===== src/rtl/pre_process_ctrl.sv =====
// rtl/pre_process_ctrl.sv - frame sequencer feeding one frame per run into the
// pre-processing datapath, with ping-pong integral-image bank tracking.
module pre_process_ctrl #(
  parameter int FRAME_WORDS   = 19200,
  parameter int IIG_WORDS     = 4800,
  parameter int DRAIN_TIMEOUT = 1024
) (
  input  logic        iClk,
  input  logic        iReset,
  input  logic        iEnable,
  input  logic        iFifo_empty,
  input  logic [31:0] iFifo_data,
  output logic        oFifo_rdreq,
  output logic        oInput_ready,
  output logic [31:0] oData_in,
  output logic        oRun_IIG,
  input  logic        iIIG_wrreq,
  output logic        oBank_sel,
  output logic [1:0]  oBank_full,
  input  logic        iRelease,
  input  logic        iRelease_bank,
  output logic        oFrame_done,
  output logic [15:0] oFrame_count,
  output logic [15:0] oDrop_count,
  output logic        oError
);

  localparam int RD_W = $clog2(FRAME_WORDS + 1);
  localparam int WR_W = $clog2(IIG_WORDS + 1);
  localparam int TO_W = $clog2(DRAIN_TIMEOUT + 1);

  localparam logic [RD_W-1:0] RD_MAX  = RD_W'(FRAME_WORDS);
  localparam logic [RD_W-1:0] RD_LAST = RD_W'(FRAME_WORDS - 1);
  localparam logic [WR_W-1:0] WR_MAX  = WR_W'(IIG_WORDS);
  localparam logic [TO_W-1:0] TO_LAST = TO_W'(DRAIN_TIMEOUT - 1);

  typedef enum logic [1:0] {
    S_IDLE   = 2'd0,
    S_STREAM = 2'd1,
    S_DRAIN  = 2'd2,
    S_DROP   = 2'd3
  } state_t;

  state_t      state_q, state_d;
  logic [RD_W-1:0] rd_cnt_q, rd_cnt_d;
  logic [WR_W-1:0] wr_cnt_q, wr_cnt_d;
  logic [TO_W-1:0] drain_cnt_q, drain_cnt_d;
  logic        input_ready_q, input_ready_d;
  logic        bank_sel_q, bank_sel_d;
  logic [1:0]  bank_full_q, bank_full_d;
  logic        frame_done_q, frame_done_d;
  logic [15:0] frame_count_q, frame_count_d;
  logic [15:0] drop_count_q, drop_count_d;
  logic        error_q, error_d;

  logic rdreq;
  logic iig_active;
  logic last_req;
  logic complete;

  always_comb begin
    iig_active = (state_q == S_STREAM) || (state_q == S_DRAIN);
    rdreq      = ((state_q == S_STREAM) || (state_q == S_DROP)) &&
                 !iFifo_empty && (rd_cnt_q < RD_MAX);
    last_req   = rdreq && (rd_cnt_q == RD_LAST);
    complete   = (state_q == S_DRAIN) && (wr_cnt_q == WR_MAX);
  end

  always_comb begin
    state_d       = state_q;
    rd_cnt_d      = rd_cnt_q;
    wr_cnt_d      = wr_cnt_q;
    drain_cnt_d   = drain_cnt_q;
    bank_sel_d    = bank_sel_q;
    bank_full_d   = bank_full_q;
    frame_done_d  = 1'b0;
    frame_count_d = frame_count_q;
    drop_count_d  = drop_count_q;
    error_d       = error_q;
    input_ready_d = rdreq && (state_q == S_STREAM);

    if (rdreq) begin
      rd_cnt_d = rd_cnt_q + 1'b1;
    end
    if (iIIG_wrreq && iig_active && (wr_cnt_q != WR_MAX)) begin
      wr_cnt_d = wr_cnt_q + 1'b1;
    end
    // Release is applied first so a completion-set on the same bank overrides it.
    if (iRelease) begin
      bank_full_d[iRelease_bank] = 1'b0;
    end

    case (state_q)
      S_IDLE: begin
        if (iEnable) begin
          if (!bank_full_q[bank_sel_q]) begin
            state_d  = S_STREAM;
            rd_cnt_d = '0;
            wr_cnt_d = '0;
          end else if (!iFifo_empty) begin
            state_d  = S_DROP;
            rd_cnt_d = '0;
          end
        end
      end
      S_STREAM: begin
        if (last_req) begin
          state_d     = S_DRAIN;
          drain_cnt_d = '0;
        end
      end
      S_DRAIN: begin
        drain_cnt_d = drain_cnt_q + 1'b1;
        if (complete) begin
          bank_full_d[bank_sel_q] = 1'b1;
          bank_sel_d    = ~bank_sel_q;
          frame_done_d  = 1'b1;
          frame_count_d = frame_count_q + 16'd1;
          state_d       = S_IDLE;
        end else if (drain_cnt_q == TO_LAST) begin
          error_d = 1'b1;
          state_d = S_IDLE;
        end
      end
      S_DROP: begin
        if (last_req) begin
          drop_count_d = drop_count_q + 16'd1;
          state_d      = S_IDLE;
        end
      end
      default: state_d = S_IDLE;
    endcase
  end

  always_ff @(posedge iClk or posedge iReset) begin
    if (iReset) begin
      state_q       <= S_IDLE;
      rd_cnt_q      <= '0;
      wr_cnt_q      <= '0;
      drain_cnt_q   <= '0;
      input_ready_q <= 1'b0;
      bank_sel_q    <= 1'b0;
      bank_full_q   <= 2'b00;
      frame_done_q  <= 1'b0;
      frame_count_q <= 16'd0;
      drop_count_q  <= 16'd0;
      error_q       <= 1'b0;
    end else begin
      state_q       <= state_d;
      rd_cnt_q      <= rd_cnt_d;
      wr_cnt_q      <= wr_cnt_d;
      drain_cnt_q   <= drain_cnt_d;
      input_ready_q <= input_ready_d;
      bank_sel_q    <= bank_sel_d;
      bank_full_q   <= bank_full_d;
      frame_done_q  <= frame_done_d;
      frame_count_q <= frame_count_d;
      drop_count_q  <= drop_count_d;
      error_q       <= error_d;
    end
  end

  assign oFifo_rdreq  = rdreq;
  assign oInput_ready = input_ready_q;
  assign oData_in     = iFifo_data;
  assign oRun_IIG     = iig_active;
  assign oBank_sel    = bank_sel_q;
  assign oBank_full   = bank_full_q;
  assign oFrame_done  = frame_done_q;
  assign oFrame_count = frame_count_q;
  assign oDrop_count  = drop_count_q;
  assign oError       = error_q;

endmodule


===== config.mk =====
export PLATFORM = asap7
export DESIGN_NAME = pre_process_ctrl
export DESIGN_NICKNAME = d
export VERILOG_FILES = /design/src/rtl/pre_process_ctrl.sv
export SDC_FILE = /design/constraint.sdc
export NUM_CORES = 1
export LEC_CHECK = 0
export BUFFER_PORTS_ARGS = -buffer_cell BUFx3_ASAP7_75t_R
export CAP_MARGIN = 20
export CELL_PAD_IN_SITES_DETAIL_PLACEMENT = 1
export CELL_PAD_IN_SITES_GLOBAL_PLACEMENT = 1
export CORE_MARGIN = 1.5
export CORE_UTILIZATION = 44
export CORNER = BC
export CTS_CLUSTER_SIZE = 20
export DETAILED_ROUTE_END_ITERATION = 7
export PLACE_DENSITY_LB_ADDON = 0.1
export SETUP_SLACK_MARGIN = 15.0
export SLEW_MARGIN = 20
export SYNTH_ARGS = -nofsm -noshare
export SYNTH_HDL_FRONTEND = slang
export SYNTH_SLANG_ARGS = --single-unit

===== constraint.sdc =====
# times in ps, capacitances in fF
create_clock -name iClk -period 270 [get_ports iClk]
set_input_delay 27 -clock iClk [delete_from_list [all_inputs] [get_ports iClk]]
set_output_delay 27 -clock iClk [all_outputs]
set_load 10 [all_outputs]

===== asap7_excerpts/config.mk =====
# Excerpt of asap7/config.mk
# The design's config.mk overrides what is set with ?=.
export DONT_USE_CELLS          = *x1p*_ASAP7* *xp*_ASAP7*
export DONT_USE_CELLS          += SDF* ICG*
export IO_PLACER_H             ?= M4
export IO_PLACER_V             ?= M5
export PLACE_DENSITY ?= 0.60
export MIN_ROUTING_LAYER       ?= M2
export MIN_CLK_ROUTING_LAYER   ?= M4
export MAX_ROUTING_LAYER       ?= M7

===== asap7_excerpts/tech.lef =====
# Excerpt of asap7/lef/asap7_tech_1x_201209.lef
LAYER M2
  TYPE ROUTING ;
  DIRECTION HORIZONTAL ;
  WIDTH 0.018 ;
  PITCH 0.045 0.036 ;
END M2
LAYER M3
  TYPE ROUTING ;
  DIRECTION VERTICAL ;
  PITCH 0.036 ;
  WIDTH 0.018 ;
END M3
LAYER M4
  TYPE ROUTING ;
  DIRECTION HORIZONTAL ;
  PITCH 0.048 ;
  WIDTH 0.024 ;
END M4
LAYER M5
  TYPE ROUTING ;
  DIRECTION VERTICAL ;
  PITCH 0.048 ;
  WIDTH 0.024 ;
END M5
LAYER M6
  TYPE ROUTING ;
  DIRECTION HORIZONTAL ;
  PITCH 0.064 ;
  WIDTH 0.032 ;
END M6
LAYER M7
  TYPE ROUTING ;
  DIRECTION VERTICAL ;
  PITCH 0.064 ;
  WIDTH 0.032 ;
  TYPE ROUTING ;
  DIRECTION VERTICAL ;
END M7
# Excerpt of asap7/lef/asap7sc7p5t_28_R_1x_220121a.lef
SITE asap7sc7p5t
  CLASS CORE ;
  SIZE 0.054 BY 0.270 ;
END asap7sc7p5t

===== asap7_excerpts/setRC.tcl =====
# Excerpt of asap7/setRC.tcl
# kohm/um and fF/um, for estimates until the routed wires are extracted.
set_layer_rc -layer M2 -resistance 4.62311E-02 -capacitance 1.84542E-01
set_layer_rc -layer M3 -resistance 3.63251E-02 -capacitance 1.53955E-01
set_layer_rc -layer M4 -resistance 2.03083E-02 -capacitance 1.89434E-01
set_layer_rc -layer M5 -resistance 1.93005E-02 -capacitance 1.71593E-01
set_layer_rc -layer M6 -resistance 1.18619E-02 -capacitance 1.76146E-01
set_layer_rc -layer M7 -resistance 1.25311E-02 -capacitance 1.47030E-01
set_wire_rc -signal -resistance 3.23151E-02 -capacitance 1.73323E-01
set_wire_rc -clock -resistance 5.13971E-02 -capacitance 1.44549E-01

===== asap7_excerpts/cells.lib =====
/* An excerpt, not the whole library; the values are those that the flow read. It holds, for a
   selection of cell families, the type with the most instances after synthesis of run 1. It also
   covers part of the worst setup path after layout of run 1. Delay tables are given for some arcs
   of that path. Of an arc's conditions, only those that set its delay on the path are kept. The
   other tables are samples, cut to their first index points. Units and nominal conditions, the same
   in each file, are given once. Everything else is left out. */
/* asap7/lib/NLDM/asap7sc7p5t_AO_RVT_FF_nldm_211120.lib.gz */
library (asap7sc7p5t_AO_RVT_FF_nldm_211120) {
  delay_model : table_lookup;
  capacitive_load_unit (1,ff);
  leakage_power_unit : "1pW";
  time_unit : "1ps";
  voltage_unit : "1V";
  nom_temperature : 0;
  nom_voltage : 0.77;
  operating_conditions (PVT_0P77V_0C) {
    process : 1;
    temperature : 0;
    voltage : 0.77;
  }
  lu_table_template (delay_template_7x7_x1) {
    variable_1 : input_net_transition;
    variable_2 : total_output_net_capacitance;
  }
  cell (AO221x1_ASAP7_75t_R) {
    area : 0.1458;
    pin (Y) {
      direction : output;
      function : "(A1 * A2) + (B1 * B2) + (C)";
      timing () {
        related_pin : "A2";
        timing_sense : positive_unate;
        timing_type : combinational;
        when : "(A1 * !B1 * !B2 * !C)";
        cell_rise (delay_template_7x7_x1) {
          index_1 ("5, 10, 20, 40, 80, 160, 320");
          index_2 ("0.72, 1.44, 2.88, 5.76, 11.52, 23.04, 46.08");
          values ( \
            "19.7361, 22.3034, 26.6844, 34.6413, 49.9359, 80.2095, 140.578", \
            "20.6938, 23.2567, 27.6454, 35.6109, 50.9069, 81.1734, 141.546", \
            "22.6326, 25.187, 29.551, 37.5137, 52.8013, 83.0645, 143.436", \
            "25.9427, 28.5417, 32.9635, 40.9549, 56.2665, 86.5448, 146.849", \
            "31.0109, 33.6694, 38.1876, 46.1997, 61.5823, 91.937, 152.306", \
            "38.1722, 40.9782, 45.5998, 53.6586, 69.0232, 99.4408, 159.813", \
            "47.968, 51.0539, 55.9154, 64.2237, 79.6462, 110.03, 170.536" \
          );
        }
      }
    }
    pin (A1) {
      direction : input;
      capacitance : 0.524398;
    }
    pin (A2) {
      direction : input;
      capacitance : 0.490212;
    }
    pin (B1) {
      direction : input;
      capacitance : 0.570435;
    }
    pin (B2) {
      direction : input;
      capacitance : 0.537586;
    }
    pin (C) {
      direction : input;
      capacitance : 0.534412;
    }
  }
}
/* asap7/lib/NLDM/asap7sc7p5t_INVBUF_RVT_FF_nldm_220122.lib.gz */
library (asap7sc7p5t_INVBUF_RVT_FF_nldm_211120) {
  cell (BUFx2_ASAP7_75t_R) {
    area : 0.0729;
    leakage_power () {
      value : 86.9786;
    }
    pin (Y) {
      direction : output;
      function : "A";
    }
    pin (A) {
      direction : input;
      capacitance : 0.577042;
    }
  }
  cell (INVx1_ASAP7_75t_R) {
    area : 0.04374;
    leakage_power () {
      value : 32.6162;
    }
    pin (Y) {
      direction : output;
      function : "!A";
    }
    pin (A) {
      direction : input;
      capacitance : 0.683716;
    }
  }
}
/* asap7/lib/NLDM/asap7sc7p5t_SIMPLE_RVT_FF_nldm_211120.lib.gz */
library (asap7sc7p5t_SIMPLE_RVT_FF_nldm_250407) {
  lu_table_template (delay_template_7x7) {
    variable_1 : input_net_transition;
    variable_2 : total_output_net_capacitance;
  }
  power_lut_template (power_template_7x7) {
    variable_1 : input_transition_time;
    variable_2 : total_output_net_capacitance;
  }
  cell (AND3x1_ASAP7_75t_R) {
    area : 0.08748;
    cell_leakage_power : 64.4823;
    leakage_power () {
      value : 64.4823;
    }
    pin (Y) {
      direction : output;
      function : "(A * B * C)";
    }
    pin (A) {
      direction : input;
      capacitance : 0.653322;
    }
    pin (B) {
      direction : input;
      capacitance : 0.612447;
    }
    pin (C) {
      direction : input;
      capacitance : 0.645417;
    }
  }
  cell (NAND2x1_ASAP7_75t_R) {
    area : 0.08748;
    pin (Y) {
      direction : output;
      function : "(!A) + (!B)";
      timing () {
        related_pin : "A";
        timing_sense : negative_unate;
        timing_type : combinational;
        cell_rise (delay_template_7x7) {
          index_1 ("5, 10, 20, 40, 80, 160, 320");
          index_2 ("0.72, 1.44, 2.88, 5.76, 11.52, 23.04, 46.08");
          values ( \
            "7.75494, 9.7572, 13.6493, 21.2951, 36.4812, 66.7706, 127.311", \
            "9.39398, 11.4082, 15.3268, 23.0008, 38.2052, 68.507, 129.047", \
            "12.2943, 14.6909, 18.764, 26.4519, 41.6977, 72.0438, 132.584", \
            "16.4925, 19.5726, 24.8797, 33.49, 48.736, 79.0879, 139.679", \
            "22.6271, 26.6672, 33.6571, 44.9163, 62.784, 93.2773, 153.858", \
            "31.9254, 37.2873, 46.4897, 61.2265, 84.8613, 121.191, 182.38", \
            "47.13, 54.009, 65.6682, 85.2453, 116.418, 164.373, 238.201" \
          );
        }
      }
    }
    pin (A) {
      direction : input;
      capacitance : 1.07898;
    }
    pin (B) {
      direction : input;
      capacitance : 1.08055;
    }
  }
  cell (XNOR2x2_ASAP7_75t_R) {
    area : 0.16038;
    cell_leakage_power : 154.365;
    leakage_power () {
      value : 154.365;
    }
    pin (Y) {
      direction : output;
      function : "(A * B) + (!A * !B)";
      internal_power () {
        related_pin : "B";
        rise_power (power_template_7x7) {
          index_1 ("5, 10");
          index_2 ("1.44, 2.88, 5.76");
          values ( \
            "1.28126, 1.30148, 1.31864", \
            "1.26902, 1.28803, 1.30624" \
          );
        }
      }
    }
    pin (A) {
      direction : input;
      capacitance : 1.08224;
    }
    pin (B) {
      direction : input;
      capacitance : 1.01434;
    }
  }
}
/* asap7/lib/NLDM/asap7sc7p5t_SEQ_RVT_FF_nldm_220123.lib */
library (asap7sc7p5t_SEQ_RVT_FF_nldm_220123) {
  lu_table_template (delay_template_7x7) {
    variable_1 : input_net_transition;
    variable_2 : total_output_net_capacitance;
  }
  power_lut_template (passive_power_template_7x1) {
    variable_1 : input_transition_time;
  }
  cell (DFFASRHQNx1_ASAP7_75t_R) {
    area : 0.37908;
    leakage_power () {
      value : 190.671;
    }
    pin (QN) {
      direction : output;
      function : "IQN";
      timing () {
        related_pin : "CLK";
        timing_sense : non_unate;
        timing_type : rising_edge;
        cell_fall (delay_template_7x7) {
          index_1 ("5, 10, 20, 40, 80, 160, 320");
          index_2 ("0.72, 1.44, 2.88, 5.76, 11.52, 23.04, 46.08");
          values ( \
            "36.5224, 40.4407, 46.7566, 56.3899, 71.9257, 99.6584, 153.253", \
            "38.0546, 41.9779, 48.2945, 57.9249, 73.4601, 101.169, 154.744", \
            "40.8568, 44.7739, 51.0991, 60.73, 76.2625, 103.966, 157.508", \
            "45.0069, 48.9207, 55.2367, 64.8754, 80.4174, 108.155, 161.747", \
            "50.5199, 54.4289, 60.7485, 70.3828, 85.9414, 113.695, 167.257", \
            "57.7569, 61.6462, 67.9493, 77.5765, 93.1119, 120.851, 174.49", \
            "66.8251, 70.6945, 76.9778, 86.5942, 102.135, 129.85, 183.41" \
          );
        }
      }
    }
    pin (CLK) {
      direction : input;
      capacitance : 0.503152;
      internal_power () {
        when : "(!D * !RESETN * !SETN * !QN)";
        rise_power (passive_power_template_7x1) {
          index_1 ("5, 10, 20");
          values ( \
            "0.3345, 0.32966, 0.324972" \
          );
        }
      }
    }
    pin (D) {
      direction : input;
      capacitance : 0.623429;
    }
    pin (RESETN) {
      direction : input;
      capacitance : 0.802909;
    }
    pin (SETN) {
      direction : input;
      capacitance : 1.16446;
    }
    ff (IQN,IQNN) {
      clear : "!SETN";
      clocked_on : "CLK";
      next_state : "!D";
      preset : "!RESETN";
    }
  }
}

# Word-level counts from Yosys, hierarchy flattened
# Index checks and enable logic that the tools add are counted.
dict set report word_totals {
  input_bits 39
  elab_cells 87
  output_inout_bits 72
  register_bits 79
}
dict set report classes {
  muxes 30
  n_eq_ne 12
  n_addsub 5
  bitwise_logic 5
  magnitude_cmp 5
  n_reduce_logical 19
}
# cell count
set op_table {}
lappend op_table {{$mux 15} 5}
lappend op_table {{$mux 13} 4}
lappend op_table {{$add 16x1->16 const B} 2}
lappend op_table {{$pmux 11 s2} 1}
lappend op_table {{$mux 2} 10}
lappend op_table {{$add 15x1->15 const B} 1}
lappend op_table {{$eq 15x15->1 const B} 1}
lappend op_table {{$lt 15x15->1 const B} 1}
lappend op_table {{$add 13x1->13 const B} 1}
lappend op_table {{$eq 13x13->1 const B} 1}
lappend op_table {{$ne 13x13->1 const B} 1}
lappend op_table {{$add 11x1->11 const B} 1}
lappend op_table {{$eq 11x10->1 const B} 1}
lappend op_table {{$mux 11} 1}
lappend op_table {{$logic_and 1x1->1} 9}
lappend op_table {{$pmux 2 s4} 1}
lappend op_table {{$mux 1} 6}
lappend op_table {{$ne 2x2->1 const B} 3}
lappend op_table {{$reduce_and 2->1} 3}
lappend op_table {{$reduce_and 5->1} 1}
lappend op_table {{$eq 2x2->1 const B} 2}
lappend op_table {{$lt 1x2->1 const B} 2}
lappend op_table {{$ne 3x2->1 const B} 1}
lappend op_table {{$ne 3x3->1 const B} 1}
lappend op_table {{other kinds (12)} 16}

# Longest topological paths before layout
# Gate-level depths: netlist of run 1.
dict set report logic_depth {
  ltp_word 10
  mapped_depth 7
  depth_no_buf 5
}

# Least setup slack after synthesis of run 1
# OpenSTA, ideal clock, no wires.
dict set report synth_timing {
  path_kind {register -> register}
  startpoint {reg drop_count_q[1] (netlist: oDrop_count[1])}
  endpoint {reg drop_count_q[14] (netlist: oDrop_count[14])}
  path_slack_ps 46.7
  required_ps 254.0
  setup_time_ps 16.0
  period_less_slack_ps 223.3
  path_stages_with_launch 6
  path_buffers 0
  t_arrival_ps 207.3
  cell_sequence {DFFASRHQNx1 > OR3x1 > OR5x1 > OR4x1 > OR5x1 > XNOR2x1}
}
dict set report synth_between {
  elab_chain_cells 1
}
# element line
set synth_lines {}
lappend synth_lines {{start: declaration} 53} ;# logic [15:0] drop_count_q, drop_count_d;
lappend synth_lines {{start signal: assignment} 158} ;# drop_count_q <= drop_count_d;
lappend synth_lines {{$add 16x1->16} 127} ;# drop_count_d = drop_count_q + 16'd1;
# Every way passes these cells.
# A chain may end at the register's enable or synchronous reset.

# Final worst setup path of run 1
dict set report layout_timing {
  startpoint {reg rd_cnt_q[12]}
  endpoint {out oFifo_rdreq}
}
dict set report layout_between {
  elab_chain_cells 2
}
# element line
set layout_lines {}
lappend layout_lines {{start: declaration} 45} ;# logic [RD_W-1:0] rd_cnt_q, rd_cnt_d;
lappend layout_lines {{start signal: assignment} 150} ;# rd_cnt_q <= rd_cnt_d;
lappend layout_lines {{$lt 15x15->1} 64} ;# !iFifo_empty && (rd_cnt_q < RD_MAX);
lappend layout_lines {{$logic_and 1x1->1} 64}
lappend layout_lines {{end: declaration} 13} ;# output logic oFifo_rdreq,
# Every way passes these cells.

# Cells and area after synthesis of run 1, for the excerpt's cell types
# cell_type count total_area_um2
set synth_cells_by_type {}
lappend synth_cells_by_type {DFFASRHQNx1 79 29.947}
lappend synth_cells_by_type {INVx1 67 2.931}
lappend synth_cells_by_type {BUFx2 36 2.624}
lappend synth_cells_by_type {XNOR2x2 25 4.010}
lappend synth_cells_by_type {AND3x1 23 2.012}
lappend synth_cells_by_type {NAND2x1 17 1.487}
lappend synth_cells_by_type {AO221x1 3 0.437}
lappend synth_cells_by_type {{types not in the excerpt (22)} 177 18.837}
lappend synth_cells_by_type {{all cells} 427 62.286}

# Worst setup path after layout of run 1, arc by arc
# Loads are pin plus wire capacitance. Wire resistance can move a delay away from a plain table lookup.
dict set report layout_path_start {
  path_kind {register -> output}
  launch_clock_arrival_ps 47.2
}
# cell_type arc edges input_wire_delay_ps in_slew_ps output_load_fF cell_delay_ps t_out_ps
set layout_arcs {}
lappend layout_arcs {DFFASRHQNx1 {CLK to QN} {rise to fall} 0.0 16.6 4.75 56.0 103.3}
lappend layout_arcs {NAND2x1 {A to Y} {fall to rise} 0.7 38.4 1.56 19.6 123.5}
lappend layout_arcs {AO221x1 {A2 to Y} {rise to rise} 0.2 21.3 5.50 36.7 160.4}
lappend layout_arcs {BUFx3 {A to Y} {rise to rise} 0.5 38.0 4.03 21.9 182.8}
lappend layout_arcs {INVx1 {A to Y} {rise to fall} 0.2 12.3 1.52 8.6 191.6}
lappend layout_arcs {BUFx3 {A to Y} {fall to fall} 0.1 10.6 10.20 21.3 213.0}
dict set report layout_capture {
  t_arrival_ps 214.1
  required_ps 243.0
  path_slack_ps 28.9
}

==> results of run 1 <==
==> critical path, stage by stage (launching register included) <==
cell and delay [ps]:
DFFASRHQNx1_ASAP7_75t_R 56, NAND2x1_ASAP7_75t_R 20, AO221x1_ASAP7_75t_R 37, BUFx3_ASAP7_75t_R 22, INVx1_ASAP7_75t_R 9, BUFx3_ASAP7_75t_R 21
==> worst paths after layout <==
path                       slack [ps]  cells past startpoint            start                to
setup reg to reg                   31                      5  oFrame_count[2]  oFrame_count[15]
max in group asynchronous         185                      4           iReset       rd_cnt_q[0]
hold / removal                      5                      4         iRelease     oBank_full[1]
hold reg to reg                    38                      1           oError            oError
setup / recovery                   29                      5     rd_cnt_q[12]       oFifo_rdreq
min in group asynchronous          14                      3           iReset   oFrame_count[8]
==> where the power goes <==
group	internal [uW]	leakage [uW]	total [uW]	switching, uW
Clock	158	0.00147	308	150
Combinational	167	0.0254	347	180
Sequential	405	0.00846	490	85.6
==> kinds of logic after synthesis <==
family / Yosys count
simple gates: 147
xor+xnor: 39
other cells: 1
flops: 79
compound gates: 52
buf+inv: 109
==> metrics by stage <==
stage               total power (uW)  util [%]  hold slack (ps)  setup WS (ps)  instances
finish                          1150      52.0             4.74           28.9        621
global route                    1180      52.0             2.45           18.1        621
CTS                             1150      51.9             3.52           21.9        620
detailed placement               844      50.5             38.2           33.0        602
global placement                 839      50.5             37.1           37.7        602
floorplan                        831         -             34.1           46.7        505
==> cells in the mapped netlist (all sizes together) <==
cell	count	area [sq um]
AOI21	3	0.350
OR4	29	3.08
OA211	6	0.700
OR2	8	0.729
AND5	1	0.117
XOR2	8	1.28
NOR2	13	1.14
AO21	16	1.40
OR5	15	1.75
AND3	23	2.01
AO211	1	0.233
AND4	1	0.102
DFFASRHQN	79	29.9
BUF	42	3.27
NAND2	17	1.49
AO221	3	0.437
OAI21	17	1.98
XNOR2	31	5.06
OA21	6	0.612
INV	67	2.93
OR3	23	2.14
TIEHI	1	0.0437
AND2	17	1.49
==> layer usage <==
| layer | global-route usage, % | wire length [um] | up-vias |
|---|---|---|---|
| M3 | 12.3 | 565 | 163 |
| M7 | 0 | 0 | - |
| M6 | 0.0831 | 2 | 0 |
| M4 | 2.63 | 98 | 85 |
| M2 | 14.2 | 460 | 2280 |
| M1 | - | - | 1512 |
| M5 | 3.00 | 53 | 6 |
==> area by class of cell <==
cell class / count / area (sq um)
fillers: 948 / 66.2
multi-input cells: 238 / 26.1
clock buffers: 13 / 1.68
flip-flops and latches: 79 / 29.9
repair buffers: 57 / 4.94
inverters: 67 / 2.95
clock inverters: 2 / 0.146
well taps: 86 / 2.51
tie cells: 79 / 3.46
==> state kept, by name, summed over array words and instances, names as in the netlist <==
register / count
drain_cnt_q: 11
state_q: 2
oDrop_count: 16
oBank_sel: 1
rd_cnt_q: 15
wr_cnt_q: 13
oInput_ready: 1
oFrame_count: 16
oFrame_done: 1
oBank_full: 2
oError: 1
==> timing repair <==
action,4_1_cts,5_1_grt
endpoints found under the hold margin,5,0
endpoints found under the setup margin,0,1
hold buffers,3,0
setup buffers,0,1
gates resized for setup,0,0
==> impl.org, run 1 <==
** Logic synthesis
- Adder-cell share of the synthesized area :: 0%
- Post-synthesis cell area :: slightly above 60 sq um
- Xor-xnor portion of the synthesized cell area :: about a tenth
- Summing the areas of all and, or, nand and nor instances in the mapped netlist gives 22.5% of the synthesized area.
- Yosys warning total :: 1
- Summing the areas of all compound-gate instances in the mapped netlist gives 9.18% of the synthesized area.
- Of the synthesized area, sequential elements account for between 40% and 50%.
- By area, the combinational part of the netlist is dominated by simple AND/OR/NAND/NOR gates.
- Average cell area after synthesis :: 0.146 sq um
- Synthesis produced a netlist whose cell count is about 430.
- Number of distinct library cells after synthesis :: 29
- Flip-flop and latch count after synthesis :: a little under 80

** Route
- Detailed-route wire length per cell :: roughly 1.9 um
- Summing over every cut layer, the via total after detailed routing is between 4,000 and 5,000.
- Routed Antenna Nets :: 0
- Total routed wirelength :: around 1.2 mm
- DRC :: 0
- Dividing the detail-routed via count by the number of cells gives approximately 6.5.
- After the first detailed-routing iteration, the DRC count stood at between 100 and 150.
- Number of iterations in the first detailed-routing pass :: 2

** Placed design
- HPWL after DPL :: 903 um
- Instance area after placement :: between 60 and 70 sq um
- In this run the tool buffered the top-level ports with 46 buffer cells.
- The congestion estimate from routability-driven global placement came to roughly 0.52.

** Cells and area
- Count of nets after finishing :: 570
- Fraction of final layout cells with drive strength greater than 1 :: 29.0%
- Final Instance Area :: between 70 and 80 sq um
- In the layout the commonest cells are 79 x DFFASRHQNx1_ASAP7_75t_R, 79 x TIEHIx1_ASAP7_75t_R, 66 x INVx1_ASAP7_75t_R.
- The area growth from synthesis to layout is 15.1%.
- Inserted Diodes :: 0

** Floorplanning
- After floorplanning, the core was divided into 43 placement rows.
- The die covers roughly 220 sq um.
- The die is roughly 15 um wide.
- From bottom edge to top edge, the die measures 14.9 um.
- Effective utilization at floorplan :: 45.2%
- The core region is around 140 sq um.
- During I/O placement, the number of pins put on the boundary was about 110.

** Clock tree
- Clock slew at the register clock pins of the worst setup and hold paths :: approximately 18 ps
- Sink Count :: 79
- Number of clock buffers inserted by TritonCTS :: 9
- Clock insertion delay at the later pin of the skew report :: approximately 48 ps
- TritonCTS built the clock tree.
- The tree is rooted in a BUFx4_ASAP7_75t_R.
- In this run the number of H-tree levels came out at 3.
- The clock passes through at most 2 buffers.

** STA
- Setup repair after global routing left no endpoint under its margin.
- Final critical-path share of the clock period :: slightly below 90%
- Clock period minus final worst setup slack :: roughly 240 ps
- Setup violation total in the final timing report :: 0
- On the final layout, the worst clock skew is ~2.7 ps.
- The worst pin sits at a relative slew slack of around 64%.
- At the pin with the least slew margin, the transition time is 114 ps.
- Final hold viol count :: 0
- The final number of max-transition violations came to 0.
- Fmax :: 4.15 GHz
- Adding up every negative setup slack in the final design gives 0 ps.

** Global route
- Entering global routing, the biggest net connects 36 pins.
- The first global-routing pass estimated between 1.5 and 2 mm of wire.
- Global route overflow :: 0
- Number of global-route vias before repair :: 3,881
- GRT Resource Usage Total :: 6.53%

** Setup path
- Required time at the endpoint of the critical path :: 243 ps
- Type of destination of the critical path :: primary output
- STA puts the critical path data arrival time at 214 ps.
- Startpoint-to-endpoint class of the critical path :: register to primary output
- Worst Setup Start Kind :: register
- Of all nets on the critical path, the largest fanout is 6.

** Power
- In this run the static leakage power is ~0.035 uW.
- VDD IR max :: around 6.3 mV
- For this design the ratio of total power to cell area is 16,000 nW/um^2.

** Run status
- The flow ran to the end, and the final reports show no timing, DRC or antenna violations.

** Worst hold path
- The path class of the tightest hold or removal check is input port to register.

** Job
- Max-cap violations in this run came to 0.
Note: power is estimated with default switching activity, not from simulation.
==> inputs of run 2 (changes only) <==
==> constraint.sdc (replaced) <==
# times in ps, capacitances in fF
create_clock -name iClk -period 270 [get_ports iClk]
set_input_delay 40.5 -clock iClk [delete_from_list [all_inputs] [get_ports iClk]]
set_output_delay 40.5 -clock iClk [all_outputs]
set_load 10 [all_outputs]
==> impl.org, run 2 (synthesis results as in run 1) <==
** Setup path
- Cells along the critical path :: OR2x4 > AO221x2 > BUFx3 > INVx1 > BUFx4f
- The data arrival time of the critical path came to 205 ps (-9 ps).
- The maximum fanout along the worst path came to 6 (unchanged).
- Reg2reg path depth :: 6 (+1)
- STA classifies the critical path endpoint as a primary output.
- In this run the worst setup path begins at state_q[0].
- Worst Setup Start Kind :: register
- Reg-to-reg setup timing slack :: 26 ps (-5 ps)
- The endpoint identified for the worst register-to-register timing path is oDrop_count[2].
- CP max stage delay :: 47 ps (-9 ps)
- The critical path data required time was 230 ps (-13 ps).
- The most critical setup path has its endpoint at oFifo_rdreq.
- Startpoint-to-endpoint class of the critical path :: register to primary output
- Launch point of the worst reg-to-reg path :: rd_cnt_q[11]
- Slowest cell on the critical path :: DFFASRHQNx1_ASAP7_75t_R

** Power
- Total power per unit cell area :: 15,900 nW/um^2 (-0.36%)
- Power Internal :: 720 uW (-1.4%)
- Switching fraction of total power :: 37.2% (+0.92 points)
- The total power came to 1150 uW (about the same).
- The net switching power was 426 uW (+2.6%).
- The combinational share of power is 31.1% (+0.8 points).
- The share of total power in the clock network was 26.4% (-0.5 points).
- Relative contribution of sequential cells to total power :: 42.5% (-0.3 points)
- The maximum VDD drop came to 5.52 mV (-13%).
- Leakage power :: 0.0358 uW (+1.5%)

** Route
- DRT iter0 DRCs :: 98 (-10%)
- Number of iterations in the first detailed-routing pass :: 3 (+1)
- The via total after detailed routing came to 4,020 (-0.64%).
- The count of antenna-violating nets left after detailed routing is 0 (unchanged).
- Total routed wirelength :: 1.16 mm (-1.5%)
- The number of DRC violations after detailed routing is 0 (unchanged).
- Detailed-route wire length per cell :: 1.86 um (-2.2%)
- The via count normalized by instance count came to 6.43 (-1.3%).

** Floorplanning
- Effective utilization at floorplan :: 45.2% (unchanged)
- The I/O pin count came to 111 (unchanged).
- Die Height :: 14.9 um (unchanged)
- The core box area came to 138 sq um (unchanged).
- The floorplan row count came to 43 (unchanged).
- Die X-Extent :: 14.9 um (unchanged)
- Area of the die :: 222 sq um (unchanged)

** STA
- The maximum clock frequency came to 4.08 GHz (-1.7%).
- Sum of negative setup slack :: 0 ps (unchanged)
- Setup repair after global routing left no endpoint under its margin.
- Number of slew-limit violations in the final report :: 0 (unchanged)
- Clock period minus final worst setup slack :: 245 ps (+4.27 ps)
- The post-layout worst setup margin came to 24.6 ps (-4.27 ps).
- Setup violation total in the final timing report :: 0 (unchanged)
- Final hold viol count :: 0 (unchanged)
- The maximum clock skew at final layout came to 2.98 ps (+0.318 ps).
- The max-slew headroom at the worst pin is 74.9% (+10 points).
- The worst-margin pin slew is 80.3 ps (-33.5 ps).
- The period utilization came to 90.9% (+1.6 points).

** Cells and area
- The final net count was 573 (+0.53%).
- Most frequent cells in the layout :: 79 x DFFASRHQNx1_ASAP7_75t_R, 79 x TIEHIx1_ASAP7_75t_R, 66 x INVx1_ASAP7_75t_R
- The combined area of the multi-input logic cells was 26.1 sq um (about the same).
- Final Instance Area :: 72.0 sq um (+0.41%)
- The number of antenna diodes came to 0 (unchanged).
- Area added between synthesis and finish :: 15.6%
- The number of fill cells is 940 (-0.84%).
- The fraction of final layout cells with drive strength greater than 1 was 29.7% (+0.71 points).
- Core Util, Final :: 52.2% (+0.21 points)
- Storage element area :: 29.9 sq um (unchanged)

** Placed design
- Instance area after placement :: 69.6 sq um (unchanged)
- Setup slack after placement :: 35.0 ps (+2.07 ps)
- The detailed placer's ending HPWL was 880 um (-2.5%).
- Weighted congestion reported at the end of routability-driven placement :: 0.521 (-0.21%)
- Input/output buffers :: 46 (unchanged)

** Global route
- Pin count of the biggest net entering global routing :: 34 (-5.6%)
- The leftover overflow at the end of global routing came to 0 (unchanged).
- GRT Resource Usage Total :: 6.54% (+0.0093 points)
- The via count of the first global-routing pass came to 3,799 (-2.1%).
- Wire length of the first global-routing pass :: 1.92 mm (+1.1%)

** Clock tree
- TritonCTS clock tree :: built
- Clock slew at the register clock pins of the worst setup and hold paths :: 19 ps (about the same)
- Sink Count :: 79 (unchanged)
- Clock root buffer :: BUFx4_ASAP7_75t_R
- Level count of the clock H-tree :: 3 (unchanged)
- Largest buffer count on any clock path :: 2 (unchanged)
- The clock latency on the worst-skew pair is 48 ps (about the same).
- Number of clock buffers inserted by TritonCTS :: 9 (unchanged)

** Job
- The count of max-cap constraint violations is 0 (unchanged).

** Worst hold path
- Hold crit path type :: input port to register

** Run status
- The flow ran to the end, and the final reports show no timing, DRC or antenna violations.
==> run 2: cell count changes in the layout (fill, tap and decap cells not counted), sizes merged <==
| cell | previous run | this run |
|---|---|---|
| BUF | 70 | 72 |
| INV | 69 | 71 |
==> run 2: worst min-delay path by stage <==
stage                  start                to  slack (ps)  cells after the start
3_3_place_gp          oError            oError          37                      1
3_5_place_dp          oError            oError          37                      1
2_1_floorplan         oError            oError          36                      1
5_1_grt        iRelease_bank     oBank_full[1]           5                      3
4_1_cts               iReset  oFrame_count[13]           2                      2
6_report       iRelease_bank     oBank_full[1]           7                      3
==> run 2: what timing repair did <==
action / 4_1_cts / 5_1_grt
endpoints found under the setup margin: 1 / 1
hold buffers: 0 / 1
pin swaps: 0 / 0
resized for setup: 0 / 2
setup buffers: 4 / 2
hold endpoints to repair: 0 / 1
==> run 2: metrics by stage <==
step,std cells,hold WS (ps)
CTS,622,2.11
finish,625,6.62
global placement,602,37.1
floorplan,505,35.8
global route,625,5.13
detailed placement,602,37.4
==> run 2: power groups by stage <==
stage               registers [uW]  clock network (uW)  logic, uW
floorplan                      488                   0        342
global placement               498                   0        341
detailed placement             500                   0        344
CTS                            488                 309        353
global route                   492                 323        375
finish                         487                 303        356
==> run 2: metal layers <==
layer	vias to the layer above	routed length [um]	share of wire [%]	track usage, %
M5	6	55	4.7	2.89
M3	146	538	46	11.7
M2	2267	488	42	15.3
M1	1520	-	-	-
M4	81	78	6.7	2.42
M6	0	2	0.17	0.0831
M7	-	0	0	0
==> run 2: worst max-delay path, delay by kind of cell (launching register included) <==
kind / cells / cell delay, ps
simple gates: 1 / 25
buf+inv: 3 / 50
compound gates: 1 / 33
flops: 1 / 47
==> run 2: area by class of cell <==
class	instances	share of cell area, %
clock inverters	4	0.445
flip-flops and latches	79	41.6
inverters	67	4.09
repair buffers	60	7.31
multi-input cells	238	36.3
clock buffers	12	2.02
well taps	86	3.48
tie cells	79	4.80
==> inputs of run 3 (changes only) <==
--- a/config.mk
+++ b/config.mk
@@ -15,6 +15,7 @@
 export CTS_CLUSTER_SIZE = 20
 export DETAILED_ROUTE_END_ITERATION = 7
 export PLACE_DENSITY_LB_ADDON = 0.1
+export RECOVER_POWER = 25
 export SETUP_SLACK_MARGIN = 15.0
 export SLEW_MARGIN = 20
 export SYNTH_ARGS = -nofsm -noshare
==> impl.org, run 3 (synthesis results as in run 1) <==
** Setup path
- STA classifies the critical path endpoint as a primary output.
- Worst Setup Start Kind :: register
- The maximum fanout along the worst path came to 6 (unchanged).
- Required time at the endpoint of the critical path :: 230 ps (about the same)
- By startpoint and endpoint, the worst setup path is classified as register to primary output.
- The data arrival time of the critical path came to 205 ps (about the same).

** STA
- Clock period minus final worst setup slack :: 245 ps (-0.000100 ps)
- Sum of negative setup slack :: 0 ps (unchanged)
- RSZ-0062 raised after global routing :: false
- Number of slew-limit violations in the final report :: 0 (unchanged)
- Fmax :: 4.08 GHz (unchanged)
- Slew of the pin with the lowest slew margin :: 145 ps (+64.2 ps)
- The number of endpoints failing setup at the final stage is 0 (unchanged).
- The period utilization came to 90.9% (about the same).
- The maximum clock skew at final layout is 2.98 ps (unchanged).
- The post-route worst hold slack came to 6.62 ps (+0.0000400 ps).
- The hold violation count in the final report is 0 (unchanged).
- Max_slew headroom :: 54.8% (-20 points)

** Route
- The via total after detailed routing is 4,022 (+0.050%).
- The total routed wirelength is 1.16 mm (unchanged).
- Routed Antenna Nets :: 0 (unchanged)
- The starting DRC count in detailed routing is 98 (unchanged).
- Detailed-route wire length per cell :: 1.86 um (unchanged)
- The number of DRC violations after detailed routing is 0 (unchanged).
- Number of iterations in the first detailed-routing pass :: 3 (unchanged)
- Average via count per standard cell :: 6.44 (about the same)

** Worst hold path
- Hold crit path type :: input port to register

** Job
- Max_cap viols :: 0 (unchanged)

** Global route
- The combined global-route utilization of all metal layers was 6.54% (unchanged).
- Wire length of the first global-routing pass :: 1.92 mm (unchanged)
- Pin count of the biggest net entering global routing :: 34 (unchanged)
- The leftover overflow at the end of global routing is 0 (unchanged).
- The via count of the first global-routing pass is 3,799 (unchanged).

** Cells and area
- The final net count is 573 (unchanged).
- Final Instance Area :: 72.0 sq um (about the same)
- The area added between synthesis and finish came to 15.5% (about the same).
- The number of antenna diodes came to 0 (unchanged).
- The fraction of final layout cells with drive strength greater than 1 came to 29.5% (-0.19 points).
- Most frequent cells in the layout :: 79 x DFFASRHQNx1_ASAP7_75t_R, 79 x TIEHIx1_ASAP7_75t_R, 67 x INVx1_ASAP7_75t_R
- The final cell count without fillers was 625 (unchanged).

** Placed design
- The number of buffer cells added on primary ports is 46 (unchanged).
- The detailed placer's ending HPWL was 880 um (unchanged).
- The total placed instance area was 69.6 sq um (unchanged).
- Weighted congestion reported at the end of routability-driven placement :: 0.521 (unchanged)
- The number of placed cells counting well taps was 602 (unchanged).

** Clock tree
- The deepest clock path buffer count came to 2 (unchanged).
- The total clock buffers created by CTS is 9 (unchanged).
- Clock root buffer :: BUFx4_ASAP7_75t_R
- Sink Count :: 79 (unchanged)
- The clock latency on the worst-skew pair is 48 ps (about the same).
- The CTS clock-pin slew for the worst setup and hold paths came to 19 ps (about the same).
- Level count of the clock H-tree :: 3 (unchanged)
- TritonCTS built the clock tree.

** Power
- The maximum VDD drop is 5.52 mV (about the same).
- Total power per unit cell area :: 15,900 nW/um^2 (about the same)
- The leakage power summed over all cells came to 0.0357 uW (-0.17%).

** Floorplanning
- Core Region :: 138 sq um (unchanged)
- Die X-Extent :: 14.9 um (unchanged)
- The I/O pin count was 111 (unchanged).
- Effective utilization at floorplan :: 45.2% (unchanged)
- Row Count :: 43 (unchanged)
- Area of the die :: 222 sq um (unchanged)
- Die Height :: 14.9 um (unchanged)

** Run status
- The flow ran to the end, and the final reports show no timing, DRC or antenna violations.
[run 3: cell types whose count changed in the layout (fill, tap and decap cells not counted)]
cell	before	now
INVx2_ASAP7_75t_R	1	0
INVx1_ASAP7_75t_R	66	67
BUFx2_ASAP7_75t_R	2	4
BUFx3_ASAP7_75t_R	58	56
[run 3: repair_timing]
item | CTS | global route
resized for setup | 0 | 2
setup endpoints to repair | 1 | 1
hold buffers | 0 | 1
pin swaps | 0 | 0
setup buffers | 4 | 2
endpoints found under the hold margin | 0 | 1
[run 3: area by class of cell]
class | count | area (sq um)
Tie cell | 79 | 3.46
Timing Repair Buffer | 60 | 5.23
Multi-Input combinational cell | 238 | 26.1
Inverter | 67 | 2.93
Clock buffer | 12 | 1.46
Clock inverter | 4 | 0.321
Tap cell | 86 | 2.51
Sequential cell | 79 | 29.9
Fill cell | 942 | 66.0
[run 3: final timing paths]
check	from	to	slack, ps	depth (start not counted)
max in group asynchronous	iReset	oDrop_count[2]	146	4
max	state_q[0]	oFifo_rdreq	25	5
max reg2reg	rd_cnt_q[11]	oDrop_count[2]	26	6
min reg2reg	oError	oError	38	1
min in group asynchronous	iReset	oFrame_count[13]	35	3
min	iRelease_bank	oBank_full[1]	7	3
[run 3: worst max-delay path, cell delays in order, from the launching register on]
cell                     delay, ps
DFFASRHQNx1_ASAP7_75t_R         47
OR2x4_ASAP7_75t_R               25
AO221x2_ASAP7_75t_R             33
BUFx3_ASAP7_75t_R               20
INVx1_ASAP7_75t_R               10
BUFx4f_ASAP7_75t_R              20
[run 3: power breakdown]
group	switching [uW]	internal [uW]
logic	183	172
clock network	160	143
registers	82.4	404
total	426	720
[run 3: layer usage]
metal	routed length, um	GRT usage [%]
M7	0	0
M4	78	2.42
M5	55	2.89
M3	537	11.7
M6	2	0.0831
M2	488	15.3
[run 3: stage by stage]
stage | setup slack, ps | power [uW] | utilization, %
2_1_floorplan | 46.7 | 831 | -
3_3_place_gp | 37.1 | 840 | 50.5
3_5_place_dp | 35.0 | 844 | 50.5
4_1_cts | 17.3 | 1150 | 52.0
5_1_grt | 15.3 | 1190 | 52.2
6_report | 24.6 | 1150 | 52.2
